Note: the PDK is modified. The flow below ran on IHP SG13G2 with a modified .lib file, in which the cells' delays, pin capacitances and power were randomly rescaled. The results are therefore not those of the original IHP SG13G2. The other PDK files (.lef, .gds, wire RC) are unchanged.

==> config.mk <==
export PLATFORM = ihp-sg13g2
export DESIGN_NAME = pipe_stage_chain
export DESIGN_NICKNAME = d
export VERILOG_FILES = /design/src/rtl/pipe_stage_chain.sv
export SDC_FILE = /design/constraint.sdc
export NUM_CORES = 1
export LEC_CHECK = 0
export BUFFER_PORTS_ARGS = -buffer_cell sg13g2_buf_2
export CELL_PAD_IN_SITES_DETAIL_PLACEMENT = 1
export CELL_PAD_IN_SITES_GLOBAL_PLACEMENT = 1
export CORE_MARGIN = 24
export CORE_UTILIZATION = 38
export CTS_CLUSTER_SIZE = 4
export DETAILED_ROUTE_END_ITERATION = 10
export GPL_TIMING_DRIVEN = 0
export LIB_FILES = /design/modified/sg13g2_stdcell_typ_1p20V_25C.lib
export PLACE_DENSITY_LB_ADDON = 0.1
export SETUP_SLACK_MARGIN = 0.4
export SLEW_MARGIN = 20
export SYNTH_ARGS = -nofsm -noshare
export SYNTH_HDL_FRONTEND = slang
export SYNTH_SLANG_ARGS = --single-unit
==> constraint.sdc <==
create_clock -name clk -period 1.4 [get_ports clk]
set_clock_uncertainty 0.1 [all_clocks]
set_input_delay 0.28 -clock clk [delete_from_list [all_inputs] [get_ports clk]]
set_output_delay 0.28 -clock clk [all_outputs]
set_load 0.02 [all_outputs]
==> src/rtl/pipe_stage_chain.sv <==
// Elastic DEPTH-stage pipeline register chain with valid/ready ends, per-stage
// hold (bubble insertion) and flush (squash), bubble collapse and status counters.
module pipe_stage_chain #(
    parameter int WIDTH       = 32,
    parameter int DEPTH       = 4,
    parameter int STALL_CNT_W = 32
) (
    input  logic                         clk,
    input  logic                         rst_n,
    input  logic                         in_valid,
    input  logic [WIDTH-1:0]             in_data,
    output logic                         in_ready,
    output logic                         out_valid,
    output logic [WIDTH-1:0]             out_data,
    input  logic                         out_ready,
    input  logic [DEPTH-1:0]             hold,
    input  logic [DEPTH-1:0]             flush,
    output logic [DEPTH-1:0]             valid_vec,
    output logic [$clog2(DEPTH+1)-1:0]   occupancy,
    output logic [STALL_CNT_W-1:0]       stall_cnt
);

    localparam int OCC_W = $clog2(DEPTH + 1);

    logic [DEPTH-1:0]       v_r;
    logic [WIDTH-1:0]       data_r [DEPTH];
    logic [OCC_W-1:0]       occupancy_r;
    logic [STALL_CNT_W-1:0] stall_cnt_r;
    logic [DEPTH-1:0]       adv_s;
    logic [DEPTH-1:0]       v_next_s;
    logic                   stall_s;

    function automatic logic [OCC_W-1:0] popcount(input logic [DEPTH-1:0] vec);
        logic [OCC_W-1:0] cnt;
        cnt = '0;
        for (int i = 0; i < DEPTH; i++) begin
            cnt = cnt + OCC_W'(vec[i]);
        end
        return cnt;
    endfunction

    // Advance chain: a stage moves when it is empty or its successor moves, unless held.
    always_comb begin
        logic carry;
        adv_s = '0;
        carry = out_ready;
        for (int i = DEPTH - 1; i >= 0; i--) begin
            adv_s[i] = (!v_r[i] | carry) & !hold[i];
            carry    = adv_s[i];
        end
    end

    // Next valid bits: flush beats advance; a held predecessor hands over a bubble.
    always_comb begin
        v_next_s = v_r;
        if (flush[0]) begin
            v_next_s[0] = 1'b0;
        end else if (adv_s[0]) begin
            v_next_s[0] = in_valid;
        end else begin
            v_next_s[0] = v_r[0];
        end
        for (int i = 1; i < DEPTH; i++) begin
            if (flush[i]) begin
                v_next_s[i] = 1'b0;
            end else if (adv_s[i]) begin
                v_next_s[i] = v_r[i-1] & !hold[i-1];
            end else begin
                v_next_s[i] = v_r[i];
            end
        end
    end

    assign stall_s = in_valid & !adv_s[0];

    // Stage valid bits and occupancy register.
    always_ff @(posedge clk or negedge rst_n) begin
        if (!rst_n) begin
            v_r         <= '0;
            occupancy_r <= '0;
        end else begin
            v_r         <= v_next_s;
            occupancy_r <= popcount(v_next_s);
        end
    end

    // Stage payloads; a flushed stage keeps stale data behind a cleared valid.
    always_ff @(posedge clk or negedge rst_n) begin
        if (!rst_n) begin
            for (int i = 0; i < DEPTH; i++) begin
                data_r[i] <= '0;
            end
        end else begin
            if (!flush[0] && adv_s[0]) begin
                data_r[0] <= in_data;
            end
            for (int i = 1; i < DEPTH; i++) begin
                if (!flush[i] && adv_s[i]) begin
                    data_r[i] <= data_r[i-1];
                end
            end
        end
    end

    // Saturating count of cycles where upstream offered data but was refused.
    always_ff @(posedge clk or negedge rst_n) begin
        if (!rst_n) begin
            stall_cnt_r <= '0;
        end else if (stall_s && (stall_cnt_r != {STALL_CNT_W{1'b1}})) begin
            stall_cnt_r <= stall_cnt_r + STALL_CNT_W'(1'b1);
        end
    end

    assign in_ready  = adv_s[0];
    assign out_valid = v_r[DEPTH-1];
    assign out_data  = data_r[DEPTH-1];
    assign valid_vec = v_r;
    assign occupancy = occupancy_r;
    assign stall_cnt = stall_cnt_r;

endmodule

==> ihp-sg13g2_excerpts/config.mk <==
# From ihp-sg13g2/config.mk (excerpt)
# A value set with ?= is a default, which the design's own settings replace.
export DONT_USE_CELLS += \
sg13g2_lgcp_1 \
sg13g2_sighold \
sg13g2_slgcp_1 \
sg13g2_dfrbp_2
export MIN_ROUTING_LAYER    ?= Metal2
export MAX_ROUTING_LAYER    ?= Metal5
==> ihp-sg13g2_excerpts/tech.lef <==
# From ihp-sg13g2/lef/sg13g2_tech.lef (excerpt)
LAYER Metal2
  TYPE ROUTING ;
  DIRECTION VERTICAL ;
  PITCH 0.48 ;
  WIDTH 0.20 ;
END Metal2
LAYER Metal3
  TYPE ROUTING ;
  DIRECTION HORIZONTAL ;
  PITCH 0.42 ;
  WIDTH 0.20 ;
END Metal3
LAYER Metal4
  TYPE ROUTING ;
  DIRECTION VERTICAL ;
  PITCH 0.48 ;
  WIDTH 0.20 ;
END Metal4
LAYER Metal5
  TYPE ROUTING ;
  DIRECTION HORIZONTAL ;
  PITCH 0.42 ;
  WIDTH 0.20 ;
END Metal5
# From ihp-sg13g2/lef/sg13g2_stdcell.lef (excerpt)
SITE CoreSite
  CLASS CORE ;
  SIZE 0.48 BY 3.78 ;
END CoreSite
==> ihp-sg13g2_excerpts/setRC.tcl <==
# From ihp-sg13g2/setRC.tcl (excerpt)
# kohm/um and pF/um, for estimates until the routed wires are extracted.
set_layer_rc -layer Metal2 -resistance 2.53519E-03 -capacitance 1.69121E-04
set_layer_rc -layer Metal3 -resistance 1.54329E-03 -capacitance 1.82832E-04
set_layer_rc -layer Metal4 -resistance 6.31424E-04 -capacitance 1.66454E-04
set_layer_rc -layer Metal5 -resistance 6.84051E-04 -capacitance 8.57431E-05
set_wire_rc -signal -resistance 2.07259E-03 -capacitance 1.73072E-04
set_wire_rc -clock -resistance 2.48603E-03 -capacitance 1.44812E-04
==> ihp-sg13g2_excerpts/modified/cells.lib <==
/* modified .lib (not the original values) */
/* An excerpt, not the whole library; the values are the modified ones that the flow read. Cells:
   for some kinds of gate, the type with the most instances after synthesis (run 1). It also covers
   part of the worst setup path after synthesis (run 1). Delay tables are given for some arcs of
   that path, cut to the rows and columns near its slews and loads. Of an arc's conditions, only
   those that set its delay on the path are kept. Further tables are examples, with their first few
   index points only. Other cells, attributes and tables are omitted. */
/* /design/modified/sg13g2_stdcell_typ_1p20V_25C.lib (modified) */
library (sg13g2_stdcell_typ_1p20V_25C) {
  delay_model : table_lookup;
  capacitive_load_unit (1,pf);
  leakage_power_unit : "1pW";
  time_unit : "1ns";
  voltage_unit : "1V";
  nom_voltage : 1.2;
  power_lut_template (POWER_7x7ds1) {
    variable_1 : input_transition_time;
    variable_2 : total_output_net_capacitance;
  }
  lu_table_template (TIMING_DELAY_7x7ds1) {
    variable_1 : input_net_transition;
    variable_2 : total_output_net_capacitance;
  }
  power_lut_template (passive_POWER_7x1ds1) {
    variable_1 : input_transition_time;
  }
  cell (sg13g2_a21oi_1) {
    area : 9.072;
    cell_leakage_power : 165.992;
    pin (Y) {
      direction : "output";
      function : "!((A1*A2)+B1)";
      max_capacitance : 0.3;
      timing () {
        related_pin : "A1";
        timing_sense : negative_unate;
        timing_type : combinational;
        cell_rise (TIMING_DELAY_7x7ds1) {
          index_1 ("0.0186, 0.0966");
          index_2 ("0.001, 0.0234, 0.039");
          values ( \
            "0.0379973, 0.144749, 0.217676", \
            "0.0588447, 0.171041, 0.244311" \
          );
        }
      }
    }
    pin (A1) {
      direction : "input";
      capacitance : 0.0029235;
    }
    pin (A2) {
      direction : "input";
      capacitance : 0.00295801;
    }
    pin (B1) {
      direction : "input";
      capacitance : 0.00279194;
    }
  }
  cell (sg13g2_and4_1) {
    area : 14.5152;
    cell_leakage_power : 232.421;
    pin (X) {
      direction : "output";
      function : "(A*B*C*D)";
      max_capacitance : 0.3;
      timing () {
        related_pin : "D";
        timing_sense : positive_unate;
        timing_type : combinational;
        cell_rise (TIMING_DELAY_7x7ds1) {
          index_1 ("0.0186, 0.0966");
          index_2 ("0.001, 0.0234, 0.039");
          values ( \
            "0.156429, 0.249217, 0.300207", \
            "0.187733, 0.28095, 0.331798" \
          );
        }
      }
    }
    pin (A) {
      direction : "input";
      capacitance : 0.00289112;
    }
    pin (B) {
      direction : "input";
      capacitance : 0.00304486;
    }
    pin (C) {
      direction : "input";
      capacitance : 0.00303925;
    }
    pin (D) {
      direction : "input";
      capacitance : 0.00304896;
    }
  }
  cell (sg13g2_buf_1) {
    area : 7.2576;
    cell_leakage_power : 221.737;
    pin (X) {
      direction : "output";
      function : "A";
      max_capacitance : 0.3;
      internal_power () {
        related_pin : "A";
        rise_power (POWER_7x7ds1) {
          index_1 ("0.0186, 0.0966");
          index_2 ("0.001, 0.0234, 0.039");
          values ( \
            "0.00365723, 0.00391963, 0.00391289", \
            "0.00348355, 0.00369863, 0.00374778" \
          );
        }
      }
    }
    pin (A) {
      direction : "input";
      capacitance : 0.00296504;
    }
  }
  cell (sg13g2_buf_8) {
    area : 23.5872;
    pin (X) {
      direction : "output";
      function : "A";
      max_capacitance : 2.4;
      timing () {
        related_pin : "A";
        timing_sense : positive_unate;
        timing_type : combinational;
        cell_rise (TIMING_DELAY_7x7ds1) {
          index_1 ("0.0186, 0.0966");
          index_2 ("0.001, 0.1872");
          values ( \
            "0.0463724, 0.10683", \
            "0.0777532, 0.139187" \
          );
        }
      }
    }
    pin (A) {
      direction : "input";
      capacitance : 0.0112212;
    }
  }
  cell (sg13g2_dfrbpq_1) {
    area : 48.9888;
    cell_leakage_power : 1015.93;
    pin (Q) {
      direction : "output";
      function : "IQ";
      max_capacitance : 0.3;
      timing () {
        related_pin : "CLK";
        timing_sense : non_unate;
        timing_type : rising_edge;
        cell_rise (TIMING_DELAY_7x7ds1) {
          index_1 ("0.0186, 0.0966");
          index_2 ("0.039, 0.0648, 0.108");
          values ( \
            "0.246331, 0.31317, 0.424344", \
            "0.281915, 0.348421, 0.459668" \
          );
        }
      }
    }
    pin (CLK) {
      direction : "input";
      capacitance : 0.00362828;
      internal_power () {
        rise_power (passive_POWER_7x1ds1) {
          index_1 ("0.0186, 0.0966");
          values ( \
            "0.00894791, 0.00863501" \
          );
        }
      }
    }
    pin (D) {
      direction : "input";
      capacitance : 0.0018597;
    }
    pin (RESET_B) {
      direction : "input";
      capacitance : 0.00666352;
    }
    ff (IQ,IQN) {
      clear : "RESET_B'";
      clocked_on : "CLK";
      next_state : "D";
    }
  }
  cell (sg13g2_inv_1) {
    area : 5.4432;
    cell_leakage_power : 114.036;
    pin (Y) {
      direction : "output";
      function : "!(A)";
      max_capacitance : 0.3;
      timing () {
        related_pin : "A";
        timing_sense : negative_unate;
        timing_type : combinational;
        cell_rise (TIMING_DELAY_7x7ds1) {
          index_1 ("0.0186, 0.0966");
          index_2 ("0.001, 0.0234, 0.039");
          values ( \
            "0.020976, 0.0865948, 0.1307", \
            "0.0406301, 0.129927, 0.175789" \
          );
        }
      }
    }
    pin (A) {
      direction : "input";
      capacitance : 0.00309685;
    }
  }
  cell (sg13g2_mux2_1) {
    area : 18.144;
    cell_leakage_power : 517.312;
    pin (X) {
      direction : "output";
      function : "(!S*A0)+(S*A1)";
      max_capacitance : 0.3;
      timing () {
        related_pin : "A0";
        timing_sense : positive_unate;
        timing_type : combinational;
        cell_rise (TIMING_DELAY_7x7ds1) {
          index_1 ("0.0186, 0.0966");
          index_2 ("0.001, 0.0234");
          values ( \
            "0.0606548, 0.114873", \
            "0.08792, 0.142394" \
          );
        }
      }
      internal_power () {
        related_pin : "S";
        rise_power (POWER_7x7ds1) {
          index_1 ("0.0186, 0.0966");
          index_2 ("0.001, 0.0234, 0.039");
          values ( \
            "0.00453838, 0.00472868, 0.00474243", \
            "0.00449272, 0.00467336, 0.00470256" \
          );
        }
      }
    }
    pin (A0) {
      direction : "input";
      capacitance : 0.00386496;
    }
    pin (A1) {
      direction : "input";
      capacitance : 0.00400961;
    }
    pin (S) {
      direction : "input";
      capacitance : 0.00701993;
    }
  }
  cell (sg13g2_nand3_1) {
    area : 9.072;
    cell_leakage_power : 114.212;
    pin (Y) {
      direction : "output";
      function : "!(A*B*C)";
      max_capacitance : 0.3;
      timing () {
        related_pin : "C";
        timing_sense : negative_unate;
        timing_type : combinational;
        cell_fall (TIMING_DELAY_7x7ds1) {
          index_1 ("0.0186, 0.0966");
          index_2 ("0.001, 0.0234, 0.039");
          values ( \
            "0.051436, 0.173262, 0.256899", \
            "0.0746036, 0.201387, 0.285472" \
          );
        }
      }
    }
    pin (A) {
      direction : "input";
      capacitance : 0.00414687;
    }
    pin (B) {
      direction : "input";
      capacitance : 0.00433367;
    }
    pin (C) {
      direction : "input";
      capacitance : 0.00429;
    }
  }
  cell (sg13g2_nor2_1) {
    area : 7.2576;
    cell_leakage_power : 111.947;
    pin (Y) {
      direction : "output";
      function : "!(A+B)";
      max_capacitance : 0.3;
    }
    pin (A) {
      direction : "input";
      capacitance : 0.00392248;
    }
    pin (B) {
      direction : "input";
      capacitance : 0.00376559;
    }
  }
  cell (sg13g2_nor3_2) {
    area : 16.3296;
    pin (Y) {
      direction : "output";
      function : "!(A+B+C)";
      max_capacitance : 0.6;
      timing () {
        related_pin : "B";
        timing_sense : negative_unate;
        timing_type : combinational;
        cell_rise (TIMING_DELAY_7x7ds1) {
          index_1 ("0.174, 0.3294, 0.6408");
          index_2 ("0.001, 0.0468, 0.078");
          values ( \
            "0.0695493, 0.217532, 0.310029", \
            "0.0816174, 0.251033, 0.345793", \
            "0.0967902, 0.307581, 0.41201" \
          );
        }
      }
    }
    pin (A) {
      direction : "input";
      capacitance : 0.00743;
    }
    pin (B) {
      direction : "input";
      capacitance : 0.00741982;
    }
    pin (C) {
      direction : "input";
      capacitance : 0.00718769;
    }
  }
  cell (sg13g2_o21ai_1) {
    area : 9.072;
    cell_leakage_power : 260.878;
    pin (Y) {
      direction : "output";
      function : "!((A1+A2)*B1)";
      max_capacitance : 0.3;
      timing () {
        related_pin : "A1";
        timing_sense : negative_unate;
        timing_type : combinational;
        cell_rise (TIMING_DELAY_7x7ds1) {
          index_1 ("0.0186, 0.0966");
          index_2 ("0.001, 0.0234");
          values ( \
            "0.0802098, 0.268352", \
            "0.114418, 0.307238" \
          );
        }
      }
    }
    pin (A1) {
      direction : "input";
      capacitance : 0.00360756;
    }
    pin (A2) {
      direction : "input";
      capacitance : 0.00357444;
    }
    pin (B1) {
      direction : "input";
      capacitance : 0.0034343;
    }
  }
  cell (sg13g2_or2_1) {
    area : 9.072;
    cell_leakage_power : 201.066;
    pin (X) {
      direction : "output";
      function : "(A+B)";
      max_capacitance : 0.3;
      timing () {
        related_pin : "A";
        timing_sense : positive_unate;
        timing_type : combinational;
        cell_rise (TIMING_DELAY_7x7ds1) {
          index_1 ("0.0186, 0.0966");
          index_2 ("0.001, 0.0234");
          values ( \
            "0.052421, 0.113777", \
            "0.0869833, 0.148826" \
          );
        }
      }
    }
    pin (A) {
      direction : "input";
      capacitance : 0.00239469;
    }
    pin (B) {
      direction : "input";
      capacitance : 0.00222821;
    }
  }
  cell (sg13g2_xnor2_1) {
    area : 14.5152;
    cell_leakage_power : 278.517;
    pin (Y) {
      direction : "output";
      function : "!(A^B)";
      max_capacitance : 0.3;
    }
    pin (A) {
      direction : "input";
      capacitance : 0.0062964;
    }
    pin (B) {
      direction : "input";
      capacitance : 0.00569891;
    }
  }
  cell (sg13g2_xor2_1) {
    area : 14.5152;
    pin (X) {
      direction : "output";
      function : "(A^B)";
      max_capacitance : 0.3;
      timing () {
        related_pin : "B";
        timing_sense : positive_unate;
        timing_type : combinational;
        when : "!A";
        cell_rise (TIMING_DELAY_7x7ds1) {
          index_1 ("0.0186, 0.0966, 0.174");
          index_2 ("0.001, 0.0234");
          values ( \
            "0.0711159, 0.19318", \
            "0.100867, 0.224994", \
            "0.121095, 0.245294" \
          );
        }
      }
    }
    pin (A) {
      direction : "input";
      capacitance : 0.0064347;
    }
    pin (B) {
      direction : "input";
      capacitance : 0.00575188;
    }
  }
}
# results with the modified .lib
-- After elaboration in Yosys (flattened, before gate mapping)
Cells that the tools add are included.
- register bits: 167
- logic and storage cells: 50
- memories: 0
- output and inout port bits: 73
- memory bits (writable): 0
- bits of input ports: 44
- memory bits (read-only): 0
- bits in latches: 0
- multipliers: 0
- equal/unequal tests: 1
- reduce and logical (&&, ||, !) cells: 18
- bitwise operators: 12
- add/subtract/negate cells: 4
- mux-type cells: 8
- magnitude comparators: 0
- div/mod/pow operators: 0
- shift operators: 0
- operators with widths (kind ; number):
    adder 32 x 1 -> 32 bit, second input constant ; 1
    != test 32 bit, second input constant ; 1
    zero test 1 bit ; 13
    bitwise AND 1 bit ; 8
    two-way mux 1 bit ; 8
    logical AND 1 bit ; 5
    bitwise OR 1 bit ; 4
    adder 2 x 1 -> 3 bit ; 1
    adder 3 x 1 -> 3 bit ; 1
    adder 1 x 1 -> 2 bit ; 1

-- Depth between registers and ports, before layout
Gate-level depths: netlist (run 1).
- depth after elaboration: 14
- depth in mapped cells: 9
- depth with buffers taken out: 6

-- Worst setup path before layout (run 1)
OpenSTA, ideal clock, no wires.
- kind: register -> register
- start point: register stall_cnt_r[0] (netlist: stall_cnt[0])
- end point: register stall_cnt_r[26] (netlist: stall_cnt[26])
- required time: 1.183 ns
- cell stages (with the launch flop): 8
- path slack: -0.116 ns
- arrival time: 1.300 ns
- buffers on the path: 1
- library setup time: 0.117 ns
- clock period less this slack: 1.516 ns
- path through: dfrbpq_1 -> and4_2 -> and2_2 -> nand3_1 -> nor3_2 -> buf_8 -> and4_1 -> xor2_1
- word-level cells in the longest chain between the ends: 2
- elaborated cells on any way between the ends: 3
- classes of those cells: add/sub (1); eq/ne (1); reduce/logical (1)
- ends and longest elaborated chain (item ; RTL line ; text):
    from (decl) ; 28 ; logic [STALL_CNT_W-1:0] stall_cnt_r;
    from (signal assigned) ; 110 ; stall_cnt_r <= stall_cnt_r + STALL_CNT_W'(1'b1);
    parallel branches: the longest is 2 deep, another holds adder 32 x 1 -> 32 bit ; -- ;
Several ways; the timed one is not identified.
A chain may end at the register's enable or synchronous reset.

-- Worst setup path after layout (run 1)
- start point: register stall_cnt_r[9] (netlist: stall_cnt[9])
- end point: register stall_cnt_r[13] (netlist: stall_cnt[13])
Same word-level chain as after synthesis.

-- Use of the excerpt's cells after synthesis (run 1)
- cells by type (cell ; number ; area of all instances (um^2)):
    dfrbpq_1 ; 167 ; 8181.1
    mux2_1 ; 131 ; 2376.9
    buf_1 ; 48 ; 348.4
    xnor2_1 ; 21 ; 304.8
    nand3_1 ; 17 ; 154.2
    a21oi_1 ; 10 ; 90.7
    and4_1 ; 8 ; 116.1
    inv_1 ; 8 ; 43.5
    nor2_1 ; 7 ; 50.8
    xor2_1 ; 6 ; 87.1
    o21ai_1 ; 4 ; 36.3
    buf_8 ; 1 ; 23.6
    nor3_2 ; 1 ; 16.3
    or2_1 ; 1 ; 9.1
    types not in the excerpt (16) ; 64 ; 627.7
    total ; 494 ; 12466.7

-- Worst setup path after synthesis (run 1), arc by arc
OpenSTA, ideal clock, no wires.
- kind: register -> register
- launch clock arrival: 0.0000 ns
- arc by arc (cell ; timing arc ; edges ; input slew (ns) ; output load (pF) ; arc delay (ns)):
    dfrbpq_1 ; CLK->Q ; rise->rise ; 0.0000 ; 0.0420 ; 0.2456
    and4_2 ; A->X ; rise->rise ; 0.1651 ; 0.0105 ; 0.2465
    and2_2 ; B->X ; rise->rise ; 0.0662 ; 0.0151 ; 0.1467
    nand3_1 ; C->Y ; rise->fall ; 0.0583 ; 0.0224 ; 0.1820
    nor3_2 ; B->Y ; fall->rise ; 0.1929 ; 0.0145 ; 0.1155
    buf_8 ; A->X ; rise->rise ; 0.0952 ; 0.0428 ; 0.0910
    and4_1 ; D->X ; rise->rise ; 0.0313 ; 0.0058 ; 0.1816
    xor2_1 ; B->X ; rise->rise ; 0.0580 ; 0.0018 ; 0.0908
- arrival time: 1.2996 ns
- required time: 1.1835 ns
- path slack: -0.1161 ns

# results with the modified .lib
==> impl_results.md, run 1 <==
- DRC viols: 0
- Die height: 229 microns
- Yosys top cell area share: 65.6%
- Slowest-stage cell, CP: and4_2
- Nets: 934
- Antenna violations before repair: 0
- Area leader, netlist: dfrbpq_1
- I/O Buffers: 116
- Final hold vios: 0
- Commonest cells post-synth: 167 x dfrbpq_1, 131 x mux2_1, 48 x buf_1
- Mean Syn Cell Area: 25.2 sq um
- Most common cell in the synthesized netlist: dfrbpq_1
- Worst reg2reg path depth: 13
- CP most frequent cell: buf_1
- Ys flop type: dfrbpq_1
- Avg WL per Cell: 31.9 microns
- Outcome: complete, but fails checks
- Starting Density: 38.8%
- Tap Count: 0
- Worst EP arrival: 1630 ps
- Startpoint Class: register
- Minimum clock period: 1510 ps
- Worst-Margin Slew: 252 ps
- Die ar.: 52,500 sq um
- Synthesized area: 12,500 sq um
- Routed wl Metal4: 126 microns
- Req. time, crit path: 1520 ps
- Yosys warns: 1
- # fillers: 1,711
- Worst-case clock buffer depth: 3
- Drt initial violations: 178
- ANT nets after route: 0
- Ant diodes: 0
- DRT Pass-1 Iters: 4
- Crit share post-route: 108%
- Sequence of cells on the critical path: and4_2 -> buf_2 -> buf_1 -> buf_1 -> buf_1 -> buf_1 -> buf_1 -> buf_1 -> buf_1 -> buf_2 -> and2_2 -> nand3_1 -> xnor2_1
- Synth Register Bits: 167
- Metal3 routed WL: 11.7 mm
- Largest net degree at the start of global routing: 17
- Max IR drop VDD: 6.33 mV
- Crit end category: register
- Crit-path max FO: 2
- Pwr dens: 671 nW/um^2
- Htree depth: 5
- Hpwl dp: 17.9 mm
- Ports: 117
- Cell count after synthesis: 494
- Netlist cell types: 30
- RSZ-0062 raised after global routing: yes
- Area Overhead vs Synth: 62.7%
- Metal2 wire length: 16.7 mm
- CP max stage delay: 220 ps
- Worst Hold Class: primary input to register
- Number of setup violations in the final report: 11
- Hold Path Cell Cnt: 2
- Worst rel slew slack: 90.0%
- Post-synthesis sequential area ratio: 65.6%
- Clk root buf: buf_8
- Vias: 4,911
- Synth Net Count: 538
- Placed cell area: 14,100 sq um
- Reg-to-reg slack, setup: -110 ps
- CTS tree: built
- Overall Power: 13.6 mW
- Post-route cell area: 20,300 sq um
- Worst-path clk slew: 30 ps
- Number of global-route vias before repair: 5,470
- Failing checks: max-fanout violations, negative setup slack
- Clock Sinks: 167
- Slew Limit Fails: 0
- Share of layout cells above drive strength 1: 43.5%
- Setup TNS: -378 ps
- Number of buffers created by CTS: 49
- Core Area: 32,100 sq um
- Main area contributors after synthesis: dfrbpq_1 66%, mux2_1 19%, buf_1 2.8%
- Worst Slack Setup Final: -105 ps
- Vias/cell: 5.49
- Crit Path Category: register to register
- Max Cap Viol: 0
- Final GP Congestion: 0.519
- Leakage power: 1410 nW
- Clock Latency Late Sink: 340 ps
- Pins over their fanout limit: 1
- F_max: 664 MHz
- Std cell rows: 47
- Die W: 229 microns
- Global-route wire length before repair: 40.5 mm
- WL final: 28.5 mm
- GRT Total Usage: 6.86%
- GRT overflow: 0
- Final hold slack: 18.8 ps
[final cells by class]
cell class | instances | area, sq um | share of cell area [%]
buffer | 55 | 976 | 4.81
clock buffer | 56 | 1570 | 7.73
inverter | 8 | 45.4 | 0.224
multi-input combinational | 264 | 3960 | 19.5
sequential | 167 | 8280 | 40.8
timing repair buffer | 345 | 5450 | 26.9
[placed cells by master, fill, tap and decap left out]
cell,instances
buf_4,2
inv_1,7
nor3_1,2
buf_8,127
nor2b_2,2
nand2_1,3
nor2_2,3
mux2_1,131
or2_1,1
buf_1,122
inv_2,1
xor2_1,6
and4_1,7
and2_1,5
nor4_2,3
nor2_1,4
nand2b_1,5
nand4_1,7
dfrbpq_2,52
a21o_1,4
a21oi_2,5
a221oi_1,1
a22oi_1,1
buf_16,55
nand3_1,17
and4_2,2
and3_1,3
dlygate4sd3_1,32
and2_2,2
nand2_2,11
o21ai_1,4
nand2b_2,2
a21oi_1,5
buf_2,118
nor2b_1,1
dfrbpq_1,115
xnor2_1,21
nor3_2,4
nand3b_1,2
[worst max-delay path, delay by kind of cell, from the launching register on]
kind	cells	cell delay [ps]
buf+inv	9	550
xor+xnor	1	110
simple gates	3	450
flops	1	180
[power by group]
group	internal [mW]	switching (mW)	total [mW]
logic	1.17	1.23	2.40
registers	6.59	0.484	7.07
clock network	2.24	1.90	4.14
total	9.99	3.62	13.6
[metrics by stage]
stage	util (%)	setup slack (ps)	std cells
after CTS	57.7	-37.1	834
after detailed placement	43.7	-332	651
after global placement	42.8	-1340	610
after global routing	63.1	-200	895
final	63.1	-105	895
after floorplan	-	-36.6	494
[per-layer routing]
| metal | vias up | GRT usage, % | share of wire, % |
|---|---|---|---|
| Metal5 | - | 0 | 0 |
| Metal4 | 0 | 0 | 0.44 |
| Metal3 | 12 | 10.8 | 41 |
| Metal2 | 2270 | 17.4 | 59 |
| Metal1 | 2629 | - | - |
[path summary, 6_finish.rpt]
check / startpoint / end
worst min register to register: data_r[93] / data_r[61]
min in group asynchronous: rst_n / out_data[16]
worst max-delay path: stall_cnt[9] / stall_cnt[13]
worst max register to register: stall_cnt[9] / stall_cnt[13]
worst min-delay path: in_data[31] / data_r[127]
max in group asynchronous: rst_n / data_r[103]
[cells by family after synthesis]
group	count (synthesis)	synth area share (%)
flip-flops	167	65.6
multiplexers	131	19.1
AND/OR/NAND/NOR	86	6.72
buffers and inverters	63	3.81
XOR/XNOR	27	3.14
AO/OA/AOI/OAI	20	1.63
[sequential cells by signal (all words and copies together) (netlist names)]
name	flops
data_r	96
occupancy	3
out_data	32
stall_cnt	32
valid_vec	4
[what timing repair did]
action / CTS / global route
hold buffers: 28 / 4
setup buffers: 99 / 57
endpoints found under the setup margin: 233 / 243
gates resized for setup: 205 / 136
hold endpoints to repair: 28 / 4
pin swaps: 38 / 34
No activity file was read; power rests on OpenSTA's default activity.
==> run 2: changes to the inputs <==
--- a/config.mk
+++ b/config.mk
@@ -10,6 +10,7 @@
 export CELL_PAD_IN_SITES_GLOBAL_PLACEMENT = 1
 export CORE_MARGIN = 24
 export CORE_UTILIZATION = 38
+export CTS_BUF_LIST = sg13g2_buf_4
 export CTS_CLUSTER_SIZE = 4
 export DETAILED_ROUTE_END_ITERATION = 10
 export GPL_TIMING_DRIVEN = 0
# results with the modified .lib
==> run 2 against run 1 <==
Net effect:
- the flow still finishes with violations (max-fanout violations, negative setup slack)
- sequential share of layout area grew 3.5 points
- utilization fell by 4.9 points
- non-clock buffer count shrank 11
- setup slack worse by 21 ps
- flip-flop and latch count unchanged
- count of clock-buffer cells in the layout decreased by 7
- cell area is 7.8% lower
- die area unchanged
- critical path depth shrank 3
- critical path type unchanged
- first-iteration DRC count up 6.2%
- sequential power hardly changed
- global-route usage is 0.24 points lower
==> impl_results.md, run 2 (same netlist as run 1, synthesis figures left out) <==
- Outcome: complete, but fails checks (unchanged)
- Failing checks: max-fanout violations, negative setup slack (unchanged)
- Sequence of cells on the critical path: and4_1 -> and2_1 -> buf_2 -> buf_1 -> nand4_1 -> and3_1 -> buf_4 -> buf_16 -> nand3_1 -> xnor2_1 (was and4_2 -> buf_2 -> buf_1 -> buf_1 -> buf_1 -> buf_1 -> buf_1 -> buf_1 -> buf_1 -> buf_2 -> and2_2 -> nand3_1 -> xnor2_1)
- Starting Density: 38.8% (unchanged)
- Crit-path max FO: 7 (was 2)
- Avg WL per Cell: 31.0 microns (was 31.9 microns)
- Vias: 4,887 (was 4,911)
- Crit Path Category: register to register (unchanged)
- Largest net degree at the start of global routing: 17 (unchanged)
- Slowest-stage cell, CP: dfrbpq_2 (was and4_2)
- Max Cap Viol: 0 (unchanged)
- Nets: 923 (was 934)
- Clk root buf: buf_4 (was buf_8)
- Top reg by flops: data_r (unchanged)
- Antenna violations before repair: 0 (unchanged)
- Final GP Congestion: 0.519 (unchanged)
- Area Overhead vs Synth: 50.0% (was 62.7%)
- Slew Limit Fails: 0 (unchanged)
- WL final: 27.4 mm (was 28.5 mm)
- Worst slack at placement: -332 ps (unchanged)
- Most common cell after layout, fill and taps aside: mux2_1 (unchanged)
- # fillers: 1,844 (was 1,711)
- Max reg flops: 96 (unchanged)
- Worst-Margin Slew: 251 ps (was 252 ps)
- CTS tree: built (unchanged)
- Die ar.: 52,500 sq um (unchanged)
- Vias/cell: 5.53 (was 5.49)
- Worst Hold Class: primary input to register (unchanged)
- Core Area: 32,100 sq um (unchanged)
- Global-route wire length before repair: 39.2 mm (was 40.5 mm)
- Number of buffers created by CTS: 49 (unchanged)
- Delay-heaviest family, CP: simple AND/OR/NAND/NOR gates (was buffers and inverters)
- Max IR drop VDD: 9.77 mV (was 6.33 mV)
- Reg power frac: 61.2% (was 52.0%)
- Switching Share: 26.3% (was 26.6%)
- Routed wl Metal4: 186 microns (was 126 microns)
- Combinational fraction of design power: 19.5% (was 17.6%)
- F_max: 655 MHz (was 664 MHz)
- Worst rel slew slack: 90.0% (about the same)
- Std cell rows: 47 (unchanged)
- Startpoint Class: register (unchanged)
- RSZ-0062 raised after global routing: yes (unchanged)
- Hpwl dp: 17.9 mm (unchanged)
- CP max stage delay: 210 ps (was 220 ps)
- Tap Count: 0 (unchanged)
- Buffers & Inverters on Critical Path: 4 (was 9)
- Pins over their fanout limit: 1 (unchanged)
- Htree depth: 5 (unchanged)
- Req. time, crit path: 1510 ps (was 1520 ps)
- I/O Buffers: 116 (unchanged)
- GRT overflow: 0 (unchanged)
- Worst-case clock buffer depth: 3 (unchanged)
- Ant diodes: 0 (unchanged)
- Share of layout cells above drive strength 1: 41.9% (was 43.5%)
- Crit share post-route: 109% (was 108%)
- Worst Slack Setup Final: -127 ps (was -105 ps)
- Clock share of power: 19.3% (was 30.4%)
- DRT Pass-1 Iters: 4 (unchanged)
- Cell internal pwr: 8.50 mW (was 9.99 mW)
- Worst-path clk slew: 40 ps (was 30 ps)
- GRT Total Usage: 6.63% (was 6.86%)
- Psw: 3.04 mW (was 3.62 mW)
- Crit end category: register (unchanged)
- Clock Latency Late Sink: 340 ps (about the same)
- Ports: 117 (unchanged)
- Leakage power: 1420 nW (was 1410 nW)
- Die height: 229 microns (unchanged)
- Die W: 229 microns (unchanged)
- DRC viols: 0 (unchanged)
- Number of setup violations in the final report: 21 (was 11)
- Metal3 routed WL: 11.4 mm (was 11.7 mm)
- Final hold slack: 84.3 ps (was 18.8 ps)
- Number of global-route vias before repair: 5,353 (was 5,470)
- Worst EP arrival: 1630 ps (about the same)
- ANT nets after route: 0 (unchanged)
- Final core utilization: 58.2% (was 63.1%)
- Most frequent cells in the layout: 131 x mux2_1, 126 x buf_1, 118 x buf_2 (was 131 x mux2_1, 127 x buf_8, 122 x buf_1)
- Metal2 wire length: 15.8 mm (was 16.7 mm)
- Pwr dens: 617 nW/um^2 (was 671 nW/um^2)
- Final hold vios: 0 (unchanged)
- Drt initial violations: 189 (was 178)
- Minimum clock period: 1530 ps (was 1510 ps)
- Clock Sinks: 167 (unchanged)
- Setup TNS: -1130 ps (was -378 ps)
==> run 2: final timing paths <==
| path | startpoint | end | slack [ps] | depth (start not counted) |
|---|---|---|---|---|
| setup / recovery | stall_cnt[14] | stall_cnt[9] | -130 | 10 |
| hold / removal | flush[1] | occupancy[2] | 80 | 4 |
| setup reg to reg | stall_cnt[14] | stall_cnt[9] | -130 | 10 |
| hold reg to reg | data_r[120] | data_r[88] | 180 | 1 |
| max in group asynchronous | rst_n | data_r[77] | 430 | 5 |
| min in group asynchronous | rst_n | out_data[24] | 340 | 3 |
==> run 2: layout make-up <==
cell class | count | area (sq um) | share of cell area [%]
inverters | 8 | 49.0 | 0.262
clock buffers | 49 | 711 | 3.80
multi-input cells | 264 | 3940 | 21.1
clock inverters | 7 | 38.1 | 0.204
repair buffers | 334 | 4810 | 25.7
flip-flops and latches | 167 | 8290 | 44.3
plain buffers | 55 | 855 | 4.57
==> run 2: stage by stage <==
stage	area, sq um	instances	power [mW]
after floorplan	12700	494	7.89
after global placement	13800	610	8.56
after detailed placement	14100	651	8.63
after CTS	17200	811	11.1
after global routing	18700	884	12.1
final	18700	884	11.5
==> run 2: per-layer routing <==
layer / vias to the layer above / share of wire [%] / global-route usage (%)
Metal2: 2272 / 58 / 16.8
Metal1: 2600 / - / -
Metal4: 0 / 0.68 / 0
Metal3: 15 / 42 / 10.4
Metal5: - / 0 / 0
==> run 2: worst register-to-register path, stage by stage, from the launching register on <==
cell and delay [ps]:
dfrbpq_2 210, and4_1 210, and2_1 120, buf_2 70
buf_1 60, nand4_1 150, and3_1 160, buf_4 80
buf_16 70, nand3_1 40, xnor2_1 120
==> run 2: timing repair <==
action / in CTS / in global routing
pin swaps: 36 / 29
setup buffers: 71 / 73
endpoints found under the hold margin: 33 / 0
gates resized for setup: 164 / 136
endpoints found under the setup margin: 235 / 233
hold buffers: 33 / 0
==> run 2: power by group through the flow <==
stage	clock (mW)	sequential [mW]	combinational [mW]
floorplan	0	7.02	0.869
CTS	2.27	7.04	1.79
detailed placement	0	7.12	1.51
global route	2.50	7.16	2.46
finish	2.23	7.06	2.25
global placement	0	7.11	1.45
==> run 3: changes to the inputs <==
--- a/config.mk
+++ b/config.mk
@@ -5,6 +5,7 @@
 export SDC_FILE = /design/constraint.sdc
 export NUM_CORES = 1
 export LEC_CHECK = 0
+export ABC_AREA = 1
 export BUFFER_PORTS_ARGS = -buffer_cell sg13g2_buf_2
 export CELL_PAD_IN_SITES_DETAIL_PLACEMENT = 1
 export CELL_PAD_IN_SITES_GLOBAL_PLACEMENT = 1
# results with the modified .lib
==> run 3 against run 2 <==
Net effect:
- the flow finishes with violations (negative hold slack, max-fanout violations, negative setup slack)
- largest power group unchanged
- final cell count increased by 39%
- global-route usage increased by 1.2 points
- critical path depth is 24 higher
- flip-flop and latch count did not move
- highest routed layer is now Metal5
- synthesized cell count rose by 53%
- cell area increased by 18%
- sequential power is 5.1% lower
- count of clock-buffer cells in the layout did not move
==> impl_results.md, run 3 <==
- Outcome: complete, but fails checks (unchanged)
- Failing checks: negative hold slack, max-fanout violations, negative setup slack (was max-fanout violations, negative setup slack)
- Vias/cell: 5.47 (was 5.53)
- CP max stage delay: 190 ps (was 210 ps)
- Mean Syn Cell Area: 17.6 sq um (was 25.2 sq um)
- Worst rel slew slack: 89.3% (was 90.0%)
- Number of buffers created by CTS: 49 (unchanged)
- Final hold vios: 1 (was 0)
- Nets: 1,268 (was 923)
- Ys flop type: dfrbpq_1 (unchanged)
- Area leader, netlist: dfrbpq_1 (unchanged)
- F_max: 386 MHz (was 655 MHz)
- Compound-Gate Fraction of Synth Area: 7.95% (was 1.63%)
- Minimum clock period: 2590 ps (was 1530 ps)
- Pwr dens: 538 nW/um^2 (was 617 nW/um^2)
- Antenna violations before repair: 0 (unchanged)
- Worst Slack Setup Final: -1190 ps (was -127 ps)
- ANT nets after route: 0 (unchanged)
- Crit-path max FO: 2 (was 7)
- Die height: 235 microns (was 229 microns)
- Synth Net Count: 800 (was 538)
- Avg WL per Cell: 30.4 microns (was 31.0 microns)
- CTS tree: built (unchanged)
- Vias: 6,730 (was 4,887)
- Final hold slack: -4.67 ps (was 84.3 ps)
- Ant diodes: 0 (unchanged)
- Worst EP arrival: 2730 ps (was 1630 ps)
- Number of global-route vias before repair: 6,944 (was 5,353)
- # fillers: 1,986 (was 1,844)
- Global-route wire length before repair: 49.4 mm (was 39.2 mm)
- WL final: 37.4 mm (was 27.4 mm)
- Worst-case clock buffer depth: 3 (unchanged)
- Starting Density: 39.2% (was 38.8%)
- Synth Register Bits: 167 (unchanged)
- Post-route cell area: 22,100 sq um (was 18,700 sq um)
- Setup TNS: -50,640 ps (was -1130 ps)
- Cell count after synthesis: 756 (was 494)
- Yosys top cell area share: 61.6% (was 65.6%)
- Share of layout cells above drive strength 1: 50.6% (was 41.9%)
- Largest family of logic cells by synthesized area: simple AND/OR/NAND/NOR gates (was multiplexers)
- I/O Buffers: 116 (unchanged)
- Max IR drop VDD: 11.7 mV (was 9.77 mV)
- Placed cell area: 15,200 sq um (was 14,100 sq um)
- XOR/XNOR Fraction of Synth Area: 1.53% (was 3.14%)
- Die ar.: 55,200 sq um (was 52,500 sq um)
- Slowest-stage cell, CP: dfrbpq_2 (unchanged)
- GRT overflow: 0 (unchanged)
- Post-synthesis sequential area ratio: 61.6% (was 65.6%)
- Pins over their fanout limit: 1 (unchanged)
- Most frequent cells in the layout: 157 x buf_1, 146 x buf_2, 105 x dfrbpq_1 (was 131 x mux2_1, 126 x buf_1, 118 x buf_2)
- Hpwl dp: 22.1 mm (was 17.9 mm)
- Leakage power: 1330 nW (was 1420 nW)
- Commonest cells post-synth: 167 x dfrbpq_1, 117 x nor2_1, 101 x inv_1 (was 167 x dfrbpq_1, 131 x mux2_1, 48 x buf_1)
- Slew Limit Fails: 0 (unchanged)
- Main area contributors after synthesis: dfrbpq_1 62%, nor2_1 6.4%, a21oi_1 4.2% (was dfrbpq_1 66%, mux2_1 19%, buf_1 2.8%)
- Most common cell in the synthesized netlist: dfrbpq_1 (unchanged)
- Overall Power: 11.9 mW (was 11.5 mW)
- Crit share post-route: 185% (was 109%)
- Clk root buf: buf_4 (unchanged)
- Worst Hold Class: primary input to register (unchanged)
- Startpoint Class: register (unchanged)
- Worst-path clk slew: 50 ps (was 40 ps)
- Most common cell after layout, fill and taps aside: buf_1 (was mux2_1)
- Max reg flops: 96 (unchanged)
- DRC viols: 0 (unchanged)
- Core Area: 33,900 sq um (was 32,100 sq um)
- Final GP Congestion: 0.522 (was 0.519)
- Simple-gate share of the synthesized area: 16.8% (was 6.72%)
- Die W: 235 microns (was 229 microns)
- Drt initial violations: 266 (was 189)
- Netlist cell types: 23 (was 30)
- Crit end category: register (unchanged)
- GRT Total Usage: 7.87% (was 6.63%)
- CP most frequent cell: buf_2
- Clock Latency Late Sink: 350 ps (was 340 ps)
- Clock Sinks: 167 (unchanged)
- RSZ-0062 raised after global routing: yes (unchanged)
- Post-synthesis mux area share: 3.55% (was 19.1%)
- Ports: 117 (unchanged)
- DRT Pass-1 Iters: 4 (unchanged)
- Largest net degree at the start of global routing: 17 (unchanged)
- Std cell rows: 48 (was 47)
- Area Overhead vs Synth: 66.5% (was 50.0%)
- Yosys warns: 1 (unchanged)
- Req. time, crit path: 1540 ps (was 1510 ps)
- Synthesized area: 13,300 sq um (was 12,500 sq um)
- Worst-Margin Slew: 269 ps (was 251 ps)
- Number of setup violations in the final report: 68 (was 21)
- Top reg by flops: data_r (unchanged)
- Crit Path Category: register to register (unchanged)
- Htree depth: 5 (unchanged)
- Tap Count: 0 (unchanged)
- Max Cap Viol: 0 (unchanged)
-- run 3: cell types whose count changed in the layout (fill, tap and decap cells not counted), sizes merged, moves of 24 or more --
cell   previous run  this run
nor3              6        30
nor2              7       137
a21oi            10        61
inv              15       110
o21ai             4        51
mux2            131        26
buf             405       500
nand2            14        69
-- run 3: logic make-up after synthesis --
kind of cell / after synthesis
buffers and inverters: 168
and+or+nand+nor: 266
DFF: 167
xor gates and xnor gates: 14
AOI/OAI and AO/OA: 115
muxes: 26
-- run 3: cell type report --
| type | count | area, sq um | area share [%] |
|---|---|---|---|
| Clock buffer | 49 | 711 | 3.21 |
| Buffer | 67 | 1560 | 7.04 |
| Inverter | 101 | 570 | 2.57 |
| Timing Repair Buffer | 417 | 6200 | 28.0 |
| Sequential cell | 167 | 8290 | 37.5 |
| Clock inverter | 9 | 49.0 | 0.221 |
| Multi-Input combinational cell | 421 | 4750 | 21.5 |
-- run 3: routing by layer --
layer	global-route usage (%)	vias to the layer above	wire [microns]
Metal1	-	3441	-
Metal2	20.4	3173	22400
Metal3	12.0	114	14300
Metal4	0	2	728
Metal5	0	-	8
-- run 3: worst max-delay path, delay by kind of cell, from the launching register on --
kind	cells	cell delay, ps
buffers and inverters	26	1500
AND/OR/NAND/NOR	8	700
flip-flops	1	190
-- run 3: timing repair --
action | 4_1_cts | 5_1_grt
endpoints found under the hold margin | 33 | 2
gates resized for setup | 248 | 317
setup endpoints to repair | 269 | 238
pin swaps | 35 | 42
hold buffers | 32 | 1
setup buffers | 127 | 80
-- run 3: path summary, 6_finish.rpt --
| kind | endpoint | depth (start not counted) | startpoint | slack, ps |
|---|---|---|---|---|
| min in group asynchronous | data_r[50] | 3 | rst_n | 270 |
| worst max-delay path | stall_cnt[13] | 34 | stall_cnt[4] | -1190 |
| worst min register to register | out_data[15] | 2 | data_r[47] | 150 |
| worst max register to register | stall_cnt[13] | 34 | stall_cnt[4] | -1190 |
| max in group asynchronous | data_r[52] | 7 | rst_n | 430 |
| worst min-delay path | valid_vec[1] | 2 | flush[1] | -5 |
-- run 3: power by group --
part	total (mW)	internal [mW]	switching (mW)
registers	6.70	6.24	0.465
clock network	2.33	0.840	1.49
logic	2.87	1.18	1.69
total	11.9	8.26	3.65
-- run 3: metrics by stage --
| stage | setup WS, ps | cells | util, % | hold slack, ps |
|---|---|---|---|---|
| 2_1_floorplan | -775 | 756 | - | 142 |
| 3_3_place_gp | -1290 | 872 | 43.7 | 153 |
| 3_5_place_dp | -1820 | 933 | 45.0 | 155 |
| 4_1_cts | -940 | 1150 | 56.8 | -50.5 |
| 5_1_grt | -1380 | 1231 | 65.3 | -52.8 |
| 6_report | -1190 | 1231 | 65.3 | -4.67 |
